**src/rtl/core_pkg.sv**
```systemverilog
// Shared definitions for the synapse32 core: instruction width, NOP
// encoding, default reset PC and the fetch queue entry layout.
package core_pkg;

  localparam int unsigned INSTR_W = 32;
  localparam logic [INSTR_W-1:0] NOP_INSTR = 32'h0000_0013;
  localparam logic [31:0] RESET_PC_DEFAULT = 32'h0000_0000;

  typedef struct packed {
    logic [31:0]        pc;
    logic [INSTR_W-1:0] instr;
  } fetch_entry_t;

endpackage

```
**src/rtl/fetch_queue.sv**
```systemverilog
// DEPTH-entry FIFO of fetch entries with push, pop and flush.
// Flush wins over push and pop; the head is read straight from storage.
module fetch_queue
  import core_pkg::*;
#(
  parameter int unsigned DEPTH = 2,
  parameter int unsigned PTR_W = $clog2(DEPTH),
  parameter int unsigned CNT_W = $clog2(DEPTH + 1)
) (
  input  logic             clk,
  input  logic             rst,
  input  logic             push_i,
  input  logic             pop_i,
  input  logic             flush_i,
  input  fetch_entry_t     data_i,
  output fetch_entry_t     head_o,
  output logic [CNT_W-1:0] count_o,
  output logic             empty_o,
  output logic             full_o
);

  fetch_entry_t     mem_q [DEPTH];
  logic [PTR_W-1:0] rd_ptr_q, rd_ptr_d;
  logic [PTR_W-1:0] wr_ptr_q, wr_ptr_d;
  logic [CNT_W-1:0] count_q, count_d;
  logic             do_push, do_pop;

  assign empty_o = (count_q == '0);
  assign full_o  = (count_q == CNT_W'(DEPTH));
  assign count_o = count_q;
  assign head_o  = mem_q[rd_ptr_q];

  // Pushing into a full queue is only legal when the head leaves this cycle.
  assign do_push = push_i & ~flush_i & (~full_o | pop_i);
  assign do_pop  = pop_i & ~flush_i & ~empty_o;

  always_comb begin
    rd_ptr_d = rd_ptr_q;
    wr_ptr_d = wr_ptr_q;
    count_d  = count_q;
    if (flush_i) begin
      rd_ptr_d = '0;
      wr_ptr_d = '0;
      count_d  = '0;
    end else begin
      if (do_push) wr_ptr_d = wr_ptr_q + PTR_W'(1);
      if (do_pop)  rd_ptr_d = rd_ptr_q + PTR_W'(1);
      if (do_push && !do_pop)      count_d = count_q + CNT_W'(1);
      else if (!do_push && do_pop) count_d = count_q - CNT_W'(1);
    end
  end

  always_ff @(posedge clk or posedge rst) begin
    if (rst) begin
      rd_ptr_q <= '0;
      wr_ptr_q <= '0;
      count_q  <= '0;
      for (int i = 0; i < int'(DEPTH); i++) mem_q[i] <= '0;
    end else begin
      rd_ptr_q <= rd_ptr_d;
      wr_ptr_q <= wr_ptr_d;
      count_q  <= count_d;
      if (do_push) mem_q[wr_ptr_q] <= data_i;
    end
  end

endmodule

```
**src/rtl/fetch_unit.sv**
```systemverilog
// Instruction fetch stage: PC register, instruction memory addressing,
// fetch queue towards decode and redirect handling.
// Optional FETCH_MISALIGN_CHECK_EN: misaligned redirects set a sticky error and halt fetch.
module fetch_unit
  import core_pkg::*;
#(
  parameter logic [31:0] RESET_PC = RESET_PC_DEFAULT,
  parameter int unsigned ADDR_W   = 5,
  parameter int unsigned DEPTH    = 2
) (
  input  logic               clk,
  input  logic               rst,
  input  logic               fetch_en_i,
  output logic [ADDR_W-1:0]  imem_addr_o,
  input  logic [INSTR_W-1:0] imem_data_i,
  input  logic               redirect_valid_i,
  input  logic [31:0]        redirect_pc_i,
  output logic               out_valid_o,
  input  logic               out_ready_i,
  output logic [31:0]        out_pc_o,
  output logic [INSTR_W-1:0] out_instr_o,
  output logic [31:0]        pc_o,
  output logic               misalign_err_o
);

  localparam int unsigned CNT_W = $clog2(DEPTH + 1);

  logic [31:0]      pc_q, pc_d;
  logic             halted;
  logic             push, pop;
  logic             q_empty, q_full;
  logic [CNT_W-1:0] q_count_unused;
  fetch_entry_t     q_in, q_head;

  assign imem_addr_o = pc_q[ADDR_W+1:2];
  assign pc_o        = pc_q;

  assign out_valid_o = ~q_empty;
  assign out_pc_o    = q_head.pc;
  assign out_instr_o = q_head.instr;

  assign pop  = out_valid_o & out_ready_i;
  assign push = fetch_en_i & ~redirect_valid_i & ~halted & (~q_full | pop);

  assign q_in.pc    = pc_q;
  assign q_in.instr = imem_data_i;

  always_comb begin
    pc_d = pc_q;
    if (redirect_valid_i) pc_d = {redirect_pc_i[31:2], 2'b00};
    else if (push)        pc_d = pc_q + 32'd4;
  end

  always_ff @(posedge clk or posedge rst) begin
    if (rst) pc_q <= RESET_PC;
    else     pc_q <= pc_d;
  end

`ifdef FETCH_MISALIGN_CHECK_EN
  logic misalign_q, misalign_d;

  always_comb begin
    misalign_d = misalign_q;
    if (redirect_valid_i && (redirect_pc_i[1:0] != 2'b00)) misalign_d = 1'b1;
  end

  always_ff @(posedge clk or posedge rst) begin
    if (rst) misalign_q <= 1'b0;
    else     misalign_q <= misalign_d;
  end

  assign halted         = misalign_q;
  assign misalign_err_o = misalign_q;
`else
  // Low target bits are don't-care when the check is compiled out.
  logic unused_redirect_lsb;
  assign unused_redirect_lsb = |redirect_pc_i[1:0];
  assign halted              = 1'b0;
  assign misalign_err_o      = 1'b0;
`endif

  fetch_queue #(
    .DEPTH (DEPTH)
  ) u_queue (
    .clk     (clk),
    .rst     (rst),
    .push_i  (push),
    .pop_i   (pop),
    .flush_i (redirect_valid_i),
    .data_i  (q_in),
    .head_o  (q_head),
    .count_o (q_count_unused),
    .empty_o (q_empty),
    .full_o  (q_full)
  );

endmodule

```
**config.mk**
```make
export PLATFORM = ihp-sg13g2
export DESIGN_NAME = fetch_unit
export DESIGN_NICKNAME = d
export VERILOG_FILES = /design/src/rtl/core_pkg.sv /design/src/rtl/fetch_queue.sv /design/src/rtl/fetch_unit.sv
export SDC_FILE = /design/constraint.sdc
export NUM_CORES = 1
export LEC_CHECK = 0
export BUFFER_PORTS_ARGS = -buffer_cell sg13g2_buf_2
export CAP_MARGIN = 10
export CORE_UTILIZATION = 25
export CTS_BUF_LIST = sg13g2_buf_8
export DETAILED_ROUTE_END_ITERATION = 12
export GPL_ROUTABILITY_DRIVEN = 0
export MAX_ROUTING_LAYER = Metal4
export PLACE_DENSITY_LB_ADDON = 0.25
export SYNTH_ARGS = -nofsm -noshare
export SYNTH_HDL_FRONTEND = slang
export SYNTH_SLANG_ARGS = --single-unit
```
**constraint.sdc**
```tcl
create_clock -name clk -period 8.5 [get_ports clk]
set_input_delay 1.7 -clock clk [delete_from_list [all_inputs] [get_ports clk]]
set_output_delay 1.7 -clock clk [all_outputs]
set_load 0.02 [all_outputs]
```
==> results of run 1 <==
==> worst max-delay path: stages <==
cell	delay [ns]
buf_2	0.08
nand2b_1	0.08
o21ai_1	0.15
nor3_1	0.45
buf_1	0.26
buf_1	0.20
buf_1	0.22
buf_1	0.27
mux2_1	0.21
==> how the worst max path moves through the flow <==
stage / slack, ns / cells after the start / to
after floorplan: 3.90 / 1 / pc_o[10]
after global placement: 4.65 / 8 / u_queue.mem_q[0]
after detailed placement: 4.63 / 8 / u_queue.mem_q[61]
after CTS: 4.94 / 8 / u_queue.mem_q[63]
after global routing: 4.80 / 8 / u_queue.mem_q[58]
final: 5.04 / 9 / u_queue.mem_q[4]
==> cell usage after synthesis, drive strengths merged <==
master and instances:
a21o 1, a21oi 5, a22oi 2, and2 2, and3 1, and4 5
buf 64, dfrbpq 158, inv 7, mux2 189, nand2 35, nand2b 5
nand3 17, nand3b 1, nand4 12, nor2 8, nor2b 9, nor3 8
nor4 5, o21ai 29, or2 1, or3 2, or4 7, tielo 1
xnor2 13, xor2 11
==> logic make-up after synthesis <==
kind of cell           synth area share, %
AO/OA/AOI/OAI                         2.49
XOR/XNOR                              2.53
buffers and inverters                 5.60
flip-flops                            56.2
multiplexers                          24.9
other                               0.0527
AND/OR/NAND/NOR                       8.20
==> power by group <==
part / internal (W) / total [W] / switching, W
sequential: 0.00123 / 0.00130 / 0.0000671
combinational: 0.000196 / 0.000362 / 0.000166
clock: 0.000422 / 0.000650 / 0.000225
==> layer usage <==
layer | wire [microns] | share of wire (%)
Metal4 | 66 | 0.23
Metal2 | 14600 | 51
Metal3 | 14000 | 49
Metal5 | 0 | 0
==> cell type report <==
cell class	instances	area share (%)
clock buffers	49	7.13
flip-flops and latches	158	47.7
inverters	7	0.235
multi-input cells	368	32.4
clock inverters	2	0.0671
repair buffers	233	12.3
tie cells	5	0.224
==> cells in the final DEF (no fill, tap or decap), types with 2 or more instances in the layout <==
cell type  count
mux2_1       188
buf_2        164
dfrbpq_1     158
buf_1         69
buf_8         49
nand2_1       35
o21ai_1       29
nand3_1       17
xnor2_1       13
nand4_1       12
xor2_1        11
inv_1          9
nor2b_1        9
nor3_1         8
nor2_1         8
or4_1          6
nand2b_1       5
a21oi_1        5
tielo          5
and4_1         4
nor4_1         3
or3_1          2
and2_1         2
nor4_2         2
a22oi_1        2
==> registers in the layout, summed over array words and instances, names as in the netlist <==
signal            count
u_queue.rd_ptr_q      1
u_queue.mem_q       124
pc_o                 30
u_queue.count_o       2
u_queue.wr_ptr_q      1
==> stage by stage <==
step | cells | hold WS (ns) | util, % | cell area, sq um | setup WS (ns)
3_3_place_gp | 771 | 0.307 | 27.9 | 15100 | 4.65
2_1_floorplan | 602 | 0.299 | - | 13800 | 3.90
4_1_cts | 822 | 0.317 | 30.0 | 16200 | 4.94
6_report | 822 | 0.313 | 30.0 | 16200 | 5.04
5_1_grt | 822 | 0.324 | 30.0 | 16200 | 4.80
3_5_place_dp | 771 | 0.310 | 27.9 | 15100 | 4.63
==> impl_metrics.env, run 1 <==
export IMPL_status="finished with violations"
export IMPL_setup_viol=0
export IMPL_core_area_sq_mm=0.0540
export IMPL_worstReg2RegStart="u_queue.count_o[1]"
export IMPL_clockBufferDepth=3
export IMPL_maxSlewViolCount=0
export IMPL_cp_max_fo=8
export IMPL_rsz0062_at_grt="false"
export IMPL_die_h_microns=270
export IMPL_grt_pass1_vias=5877
export IMPL_peakVddDrop_mv=1.72
export IMPL_pwr_density_cell_mw_per_mm2=142
export IMPL_grtUsagemetal2_pct=11.8
export IMPL_drc=0
export IMPL_fin_skew_ns=0.00339
export IMPL_violations="fanout limit"
export IMPL_grt_use_metal4_pct=0
export IMPL_multi_input_area_sq_mm=0.00525
export IMPL_p_leak_nw=2460
export IMPL_nWellTaps=0
export IMPL_vias=4998
export IMPL_drtIter0Drc=122
export IMPL_dieArea_sq_mm=0.0727
export IMPL_cts_buffers=49
export IMPL_clkLatencyLatePin_ns=0.30
export IMPL_drive_gt1_share_pct=26.5
export IMPL_syn_to_final_growth_pct=17.8
export IMPL_post_cts_resized_instances=0
export IMPL_drv_fanout=1
export IMPL_grt_ovfl_total=0
export IMPL_antenna_found_initial=0
export IMPL_synthCells=598
export IMPL_post_cts_setup_buffers=0
export IMPL_fill_cells=3525
export IMPL_grt_use_metal3_pct=9.27
export IMPL_grt_busiest_layer="Metal2"
export IMPL_hold_depth=1
export IMPL_wirelength_mm=28.7
export IMPL_crit_start="out_ready_i"
export IMPL_portBuffers=164
export IMPL_clkTransAtPathRegs_ns=0.03
export IMPL_synth_top_area_share_pct=56.2
export IMPL_die_w_microns=270
export IMPL_ys_ff_latch=158
export IMPL_avgRoutedWirePerCell_microns=35.0
export IMPL_yosysTopAreaCell="dfrbpq_1"
export IMPL_n_antenna_cell=0
export IMPL_worstHoldStart="u_queue.mem_q[65]"
export IMPL_fmax_ghz=0.289
export IMPL_relSlewSlack_pct=79.0
export IMPL_max_cap_viol_count=0
export IMPL_final_period_utilization_pct=40.7
export IMPL_reg2reg_depth=8
export IMPL_synth_cell_area_sq_mm=0.0138
export IMPL_arrival_ns=3.64
export IMPL_hold_viol=0
export IMPL_viasPerCell=6.08
export IMPL_root_buffer="buf_8"
export IMPL_period_needed_ns=3.46
export IMPL_dr_pass1_iters=4
export IMPL_hold_path_class="reg -> reg"
export IMPL_fin_setup_tns_ns=0
export IMPL_initial_core_util_pct=25.5
export IMPL_postRouteAntennaNets=0
export IMPL_ios=172
export IMPL_rr_endpoint="u_queue.mem_q[4]"
export IMPL_cts_sinks=158
export IMPL_cts_tree="done"
export IMPL_synth_distinct_cells=33
export IMPL_track_usage_pct=7.21
export IMPL_grt_pass1_wl_mm=43.4
export IMPL_ys_top_cells_by_area="dfrbpq_1 56%, mux2_1 25%, buf_8 2.1%"
export IMPL_start_kind="input pin"
export IMPL_r2r_setup_slack_ns=6.31
export IMPL_postCtsHoldBufs=0
export IMPL_end_kind="register"
export IMPL_nets=891
export IMPL_htree_levels=5
export IMPL_tightest_slew_ns=0.528
export IMPL_row_count=61
export IMPL_grt_max_degree=17
export IMPL_path_class="in -> reg"
export IMPL_min_to="u_queue.mem_q[65]"
export IMPL_dp_hpwl_mm=22.3
export IMPL_ys_warn_count=1
export IMPL_power_w=0.00231
export IMPL_syn_area_per_cell_sq_um=23.0
export IMPL_cp_required_ns=8.68
export IMPL_seq_area_sq_mm=0.00774
export IMPL_ys_seq_area_share_pct=56.2
No activity file was read; power rests on OpenSTA's default activity.
==> run 2, diff against run 1 <==
- ABC_AREA: unset -> 1
- clock period: 8.5 -> 3.1 ns (I/O delays scaled with it)
==> impl_metrics.env, run 2 <==
export IMPL_clkTransAtPathRegs_ns=0.03
export IMPL_grt_ovfl_total=0
export IMPL_crit_path_cell_trace="nand3_1 > nor3_2 > nand4_1 > nor3_2 > nand4_1 > nor3_2 > nand4_1 > nor3_2 > nand4_1 > buf_1 > nor2_1 > nand2_1 > nand2_1 > nand3_1 > nand2_1"
export IMPL_period_needed_ns=2.64
export IMPL_grt_max_degree=17
export IMPL_place_ws_ns=0.475
export IMPL_ios=172
export IMPL_synth_flop_cell="dfrbpq_1"
export IMPL_slowest_delay_ns=0.29
export IMPL_fin_skew_ns=0.00377
export IMPL_root_buffer="buf_8"
export IMPL_hold_path_class="reg -> reg"
export IMPL_synth_cell_area_sq_mm=0.0132
export IMPL_ys_top_cells_by_count="167 x nand2_1, 158 x dfrbpq_1, 147 x o21ai_1, 72 x inv_1, 62 x mux2_1"
export IMPL_ys_seq_area_share_pct=58.4
export IMPL_track_usage_pct=7.56
export IMPL_yosysTopAreaCell="dfrbpq_1"
export IMPL_hold_viol=0
export IMPL_nets=1083
export IMPL_start_kind="register"
export IMPL_antenna_found_initial=0
export IMPL_row_count=60
export IMPL_clkLatencyLatePin_ns=0.30
export IMPL_postRouteAntennaNets=0
export IMPL_dieArea_sq_mm=0.0703
export IMPL_setup_viol=0
export IMPL_violations="fanout limit"
export IMPL_status="finished with violations"
export IMPL_drc=0
export IMPL_ys_ff_latch=158
export IMPL_cts_buffers=49
export IMPL_post_cts_resized_instances=0
export IMPL_fin_setup_tns_ns=0
export IMPL_layout_common_cells="167 x nand2_1, 167 x buf_2, 158 x dfrbpq_1, 147 x o21ai_1, 92 x buf_1"
export IMPL_wl_metal3_mm=14.3
export IMPL_cp_required_ns=3.28
export IMPL_ys_top_cells_by_area="dfrbpq_1 58%, o21ai_1 10%, nand2_1 9.2%"
export IMPL_wirelength_mm=29.4
export IMPL_crit_start="pc_o[2]"
export IMPL_synth_top_area_share_pct=58.4
export IMPL_postCtsHoldBufs=0
export IMPL_ys_warn_count=1
export IMPL_cp_max_fo=6
export IMPL_path_class="reg -> reg"
export IMPL_relSlewSlack_pct=85.8
export IMPL_regMostFlops="u_queue.mem_q"
export IMPL_wirelength_metal2_mm=15.0
export IMPL_syn_area_per_cell_sq_um=17.5
export IMPL_final_period_utilization_pct=85.1
export IMPL_die_h_microns=265
export IMPL_max_cap_viol_count=0
export IMPL_synth_distinct_cells=21
export IMPL_fmax_ghz=0.379
export IMPL_worstReg2RegStart="pc_o[2]"
export IMPL_cts_sinks=158
export IMPL_avgRoutedWirePerCell_microns=29.0
export IMPL_wl_metal4_microns=51
export IMPL_vias=5851
export IMPL_hold_ws_ns=0.285
export IMPL_viasPerCell=5.77
export IMPL_initial_core_util_pct=25.5
export IMPL_die_w_microns=265
export IMPL_post_route_util_pct=31.1
export IMPL_maxSlewViolCount=0
export IMPL_dp_hpwl_mm=22.9
export IMPL_post_cts_setup_buffers=0
export IMPL_drv_fanout=1
export IMPL_synthCells=756
export IMPL_grt_pass1_wl_mm=44.3
export IMPL_core_area_sq_mm=0.0520
export IMPL_tightest_slew_ns=0.356
export IMPL_nWellTaps=0
export IMPL_htree_levels=5
export IMPL_critPathTopFamily="simple AND/OR/NAND/NOR gates"
export IMPL_worstHoldStart="u_queue.mem_q[116]"
export IMPL_p_leak_nw=2330
export IMPL_largest_register_ffs=124
export IMPL_arrival_ns=2.82
export IMPL_crit_buf_inv=1
export IMPL_portBuffers=164
export IMPL_cts_tree="done"
export IMPL_worst_path_max_delay_cell="nand4_1"
export IMPL_end_kind="register"
export IMPL_rsz0062_at_grt="false"
export IMPL_clockBufferDepth=3
export IMPL_drtIter0Drc=177
export IMPL_pwr_density_cell_mw_per_mm2=454
export IMPL_fin_ws_ns=0.461
export IMPL_synth_most_common_cell="nand2_1"
export IMPL_dr_pass1_iters=4
export IMPL_grt_pass1_vias=6530
export IMPL_n_antenna_cell=0
export IMPL_syn_to_final_growth_pct=22.3
export IMPL_peakVddDrop_mv=3.65
export IMPL_drive_gt1_share_pct=22.2
run 2: changes by cell type in the layout (fill, tap and decap cells not counted), moves of 23 or more:
cell | before | now
a22oi_1 | 2 | 28
o21ai_1 | 29 | 147
inv_1 | 9 | 73
nand2_1 | 35 | 167
buf_1 | 69 | 92
mux2_1 | 188 | 62
run 2: metrics by stage:
| step | instance area [sq um] | total power (W) | instances |
|---|---|---|---|
| 2_1_floorplan | 13300 | 0.00498 | 760 |
| 3_3_place_gp | 15000 | 0.00561 | 963 |
| 5_1_grt | 16200 | 0.00774 | 1014 |
| 6_report | 16200 | 0.00735 | 1014 |
| 3_5_place_dp | 15000 | 0.00562 | 963 |
| 4_1_cts | 16200 | 0.00746 | 1014 |
run 2: layout make-up:
type,count,area (sq um)
multi-input combinational,468,4670
timing repair buffer,260,2200
sequential,158,7740
clock buffer,49,1160
tie,5,36.3
fill,3461,35800
inverter,72,394
clock inverter,2,10.9
run 2: cell families (layout without fill, tap and decap cells):
kind of cell           Yosys count  count (layout)  synth area share (%)
AND/OR/NAND/NOR                215             215                  12.8
AO/OA/AOI/OAI                  180             180                  12.8
flip-flops                     158             158                  58.4
buffers and inverters          129             383                  6.26
multiplexers                    62              62                  8.49
XOR/XNOR                        11              11                  1.21
other                            1               5                0.0548
run 2: worst paths after layout:
kind	endpoint	slack, ns	depth (start not counted)
setup / recovery	pc_o[28]	0.46	15
hold / removal	u_queue.mem_q[116]	0.28	2
setup reg to reg	pc_o[28]	0.46	15
hold reg to reg	u_queue.mem_q[116]	0.28	2
max in group asynchronous	u_queue.mem_q[16]	1.75	5
min in group asynchronous	u_queue.mem_q[93]	0.61	2
run 2: per-layer routing:
metal   vias to the layer above  part of all wire (%)  GRT usage (%)
Metal4                        0                  0.17              0
Metal5                        -                     0              -
Metal1                     3152                     -              -
Metal2                     2685                    51           12.3
Metal3                       14                    49           9.83
run 2: worst register-to-register path: cells and delay by family (launching register included):
kind	cells	stage delay (ns)
and+or+nand+nor	14	2.13
DFF	1	0.24
buffers and inverters	1	0.16
run 2: power breakdown:
part           internal, W  switching [W]
registers          0.00371       0.000247
logic             0.000711       0.000887
clock network      0.00116       0.000634
total              0.00558        0.00177
==> run 3, diff against run 2 <==
- PLACE_DENSITY_LB_ADDON: 0.25 -> unset
- clock period: 3.1 -> 2.9 ns (I/O delays scaled with it)
==> impl_metrics.env, run 3 (synthesis results as in run 2) <==
export IMPL_track_usage_pct=7.63
export IMPL_pwr_density_cell_mw_per_mm2=486
export IMPL_max_cap_viol_count=0
export IMPL_clockBufferDepth=3
export IMPL_initial_core_util_pct=25.5
export IMPL_clkTransAtPathRegs_ns=0.03
export IMPL_worstReg2RegStart="pc_o[4]"
export IMPL_viasPerCell=5.77
export IMPL_reg2reg_depth=17
export IMPL_cp_max_fo=5
export IMPL_tightest_slew_ns=0.384
export IMPL_final_common_cell="nand2_1"
export IMPL_dp_hpwl_mm=23.2
export IMPL_start_kind="register"
export IMPL_postRouteAntennaNets=0
export IMPL_portBuffers=164
export IMPL_clkLatencyLatePin_ns=0.30
export IMPL_end_kind="register"
export IMPL_cts_tree="done"
export IMPL_drive_gt1_share_pct=22.3
export IMPL_antenna_found_initial=0
export IMPL_final_period_utilization_pct=88.0
export IMPL_regMostFlops="u_queue.mem_q"
export IMPL_maxSlewViolCount=0
export IMPL_crit_path_cell_trace="nand3_1 > nor3_2 > nand4_1 > nor3_2 > nand4_1 > nor3_2 > nand4_1 > buf_4 > nor3_2 > nand4_1 > buf_1 > nor3_2 > nand3_1 > nand2_1 > nand2_1 > nand2_2 > nand2_2"
export IMPL_drc=0
export IMPL_relSlewSlack_pct=84.7
export IMPL_root_buffer="buf_8"
export IMPL_htree_levels=5
export IMPL_grt_ovfl_total=0
export IMPL_critPathMostFrequentCell="nor3_2"
export IMPL_dr_pass1_iters=4
export IMPL_path_class="reg -> reg"
export IMPL_grt_max_degree=17
export IMPL_dieArea_sq_mm=0.0703
export IMPL_fin_skew_ns=0.00592
export IMPL_n_antenna_cell=0
export IMPL_rsz0062_at_grt="false"
export IMPL_fin_setup_tns_ns=0
export IMPL_period_needed_ns=2.55
export IMPL_largest_register_ffs=124
export IMPL_wirelength_mm=29.5
export IMPL_core_area_sq_mm=0.0520
export IMPL_die_h_microns=265
export IMPL_setup_viol=0
export IMPL_min_to="u_queue.mem_q[78]"
export IMPL_vias=5852
export IMPL_drtIter0Drc=204
export IMPL_p_leak_nw=2320
export IMPL_nets=1084
export IMPL_syn_to_final_growth_pct=22.5
export IMPL_cts_sinks=158
export IMPL_grt_pass1_vias=6446
export IMPL_nWellTaps=0
export IMPL_cp_required_ns=3.09
export IMPL_hold_viol=0
export IMPL_cts_buffers=49
export IMPL_hold_path_class="reg -> reg"
export IMPL_hold_depth=2
export IMPL_fmax_ghz=0.392
export IMPL_arrival_ns=2.74
export IMPL_rr_endpoint="pc_o[31]"
export IMPL_critPathTopFamily="simple AND/OR/NAND/NOR gates"
export IMPL_stdcell_area_sq_mm=0.0162
export IMPL_drv_fanout=1
export IMPL_avgRoutedWirePerCell_microns=29.1
export IMPL_grt_pass1_wl_mm=44.8
export IMPL_post_cts_resized_instances=0
export IMPL_layout_common_cells="167 x nand2_1, 166 x buf_2, 158 x dfrbpq_1, 147 x o21ai_1, 92 x buf_1"
export IMPL_worstHoldStart="u_queue.mem_q[78]"
export IMPL_violations="fanout limit"
export IMPL_worst_path_max_delay_cell="dfrbpq_1"
export IMPL_peakVddDrop_mv=7.49
export IMPL_die_w_microns=265
export IMPL_crit_buf_inv=2
export IMPL_row_count=60
export IMPL_ios=172
export IMPL_slowest_delay_ns=0.23
export IMPL_r2r_setup_slack_ns=0.35
export IMPL_placed_area_sq_mm=0.0150
export IMPL_status="finished with violations"
-- run 3: cell types whose count changed in the layout (fill, tap and decap cells not counted) --
cell,change
buf_4,+2
buf_2,-1
-- run 3: layout make-up --
type	count	area, sq um
sequential	158	7740
multi-input combinational	468	4670
inverter	72	394
timing repair buffer	261	2220
clock inverter	2	10.9
fill	3462	35800
clock buffer	49	1160
tie	5	36.3
-- run 3: layer usage --
| layer | routed length [microns] | GRT usage, % |
|---|---|---|
| Metal3 | 14100 | 9.70 |
| Metal2 | 15200 | 12.7 |
| Metal4 | 247 | 0 |
| Metal5 | 0 | - |
-- run 3: power breakdown --
part	switching, W	internal [W]
Sequential	0.000267	0.00397
Clock	0.000670	0.00124
Combinational	0.000976	0.000761
Total	0.00191	0.00597
-- run 3: metrics by stage --
stage                     power (W)  hold WS (ns)  setup WS [ns]  cells  util, %
final                       0.00788         0.286          0.347   1015     31.2
after floorplan             0.00533         0.268          0.438    760        -
after global routing        0.00827         0.296         0.0902   1015     31.2
after global placement      0.00599         0.277          0.326    961     28.9
after CTS                   0.00796         0.289          0.211   1012     31.1
after detailed placement    0.00603         0.280          0.243    961     28.9
-- run 3: repair_timing --
item / CTS / global route
setup endpoints to repair: 0 / 1
hold buffers: 0 / 0
setup buffers: 0 / 3
-- run 3: how the worst max path moves through the flow --
stage / startpoint / end / slack (ns) / cells past startpoint
6_report: pc_o[4] / pc_o[31] / 0.35 / 17
5_1_grt: pc_o[2] / pc_o[31] / 0.09 / 17
4_1_cts: pc_o[2] / pc_o[31] / 0.21 / 16
3_5_place_dp: pc_o[2] / pc_o[31] / 0.24 / 16
3_3_place_gp: pc_o[2] / pc_o[31] / 0.33 / 16
2_1_floorplan: pc_o[3] / pc_o[31] / 0.44 / 16
-- run 3: worst min-delay path, stage by stage, from the launching register on --
cell and delay (ns):
dfrbpq_1 0.17, nand2_1 0.04, o21ai_1 0.04
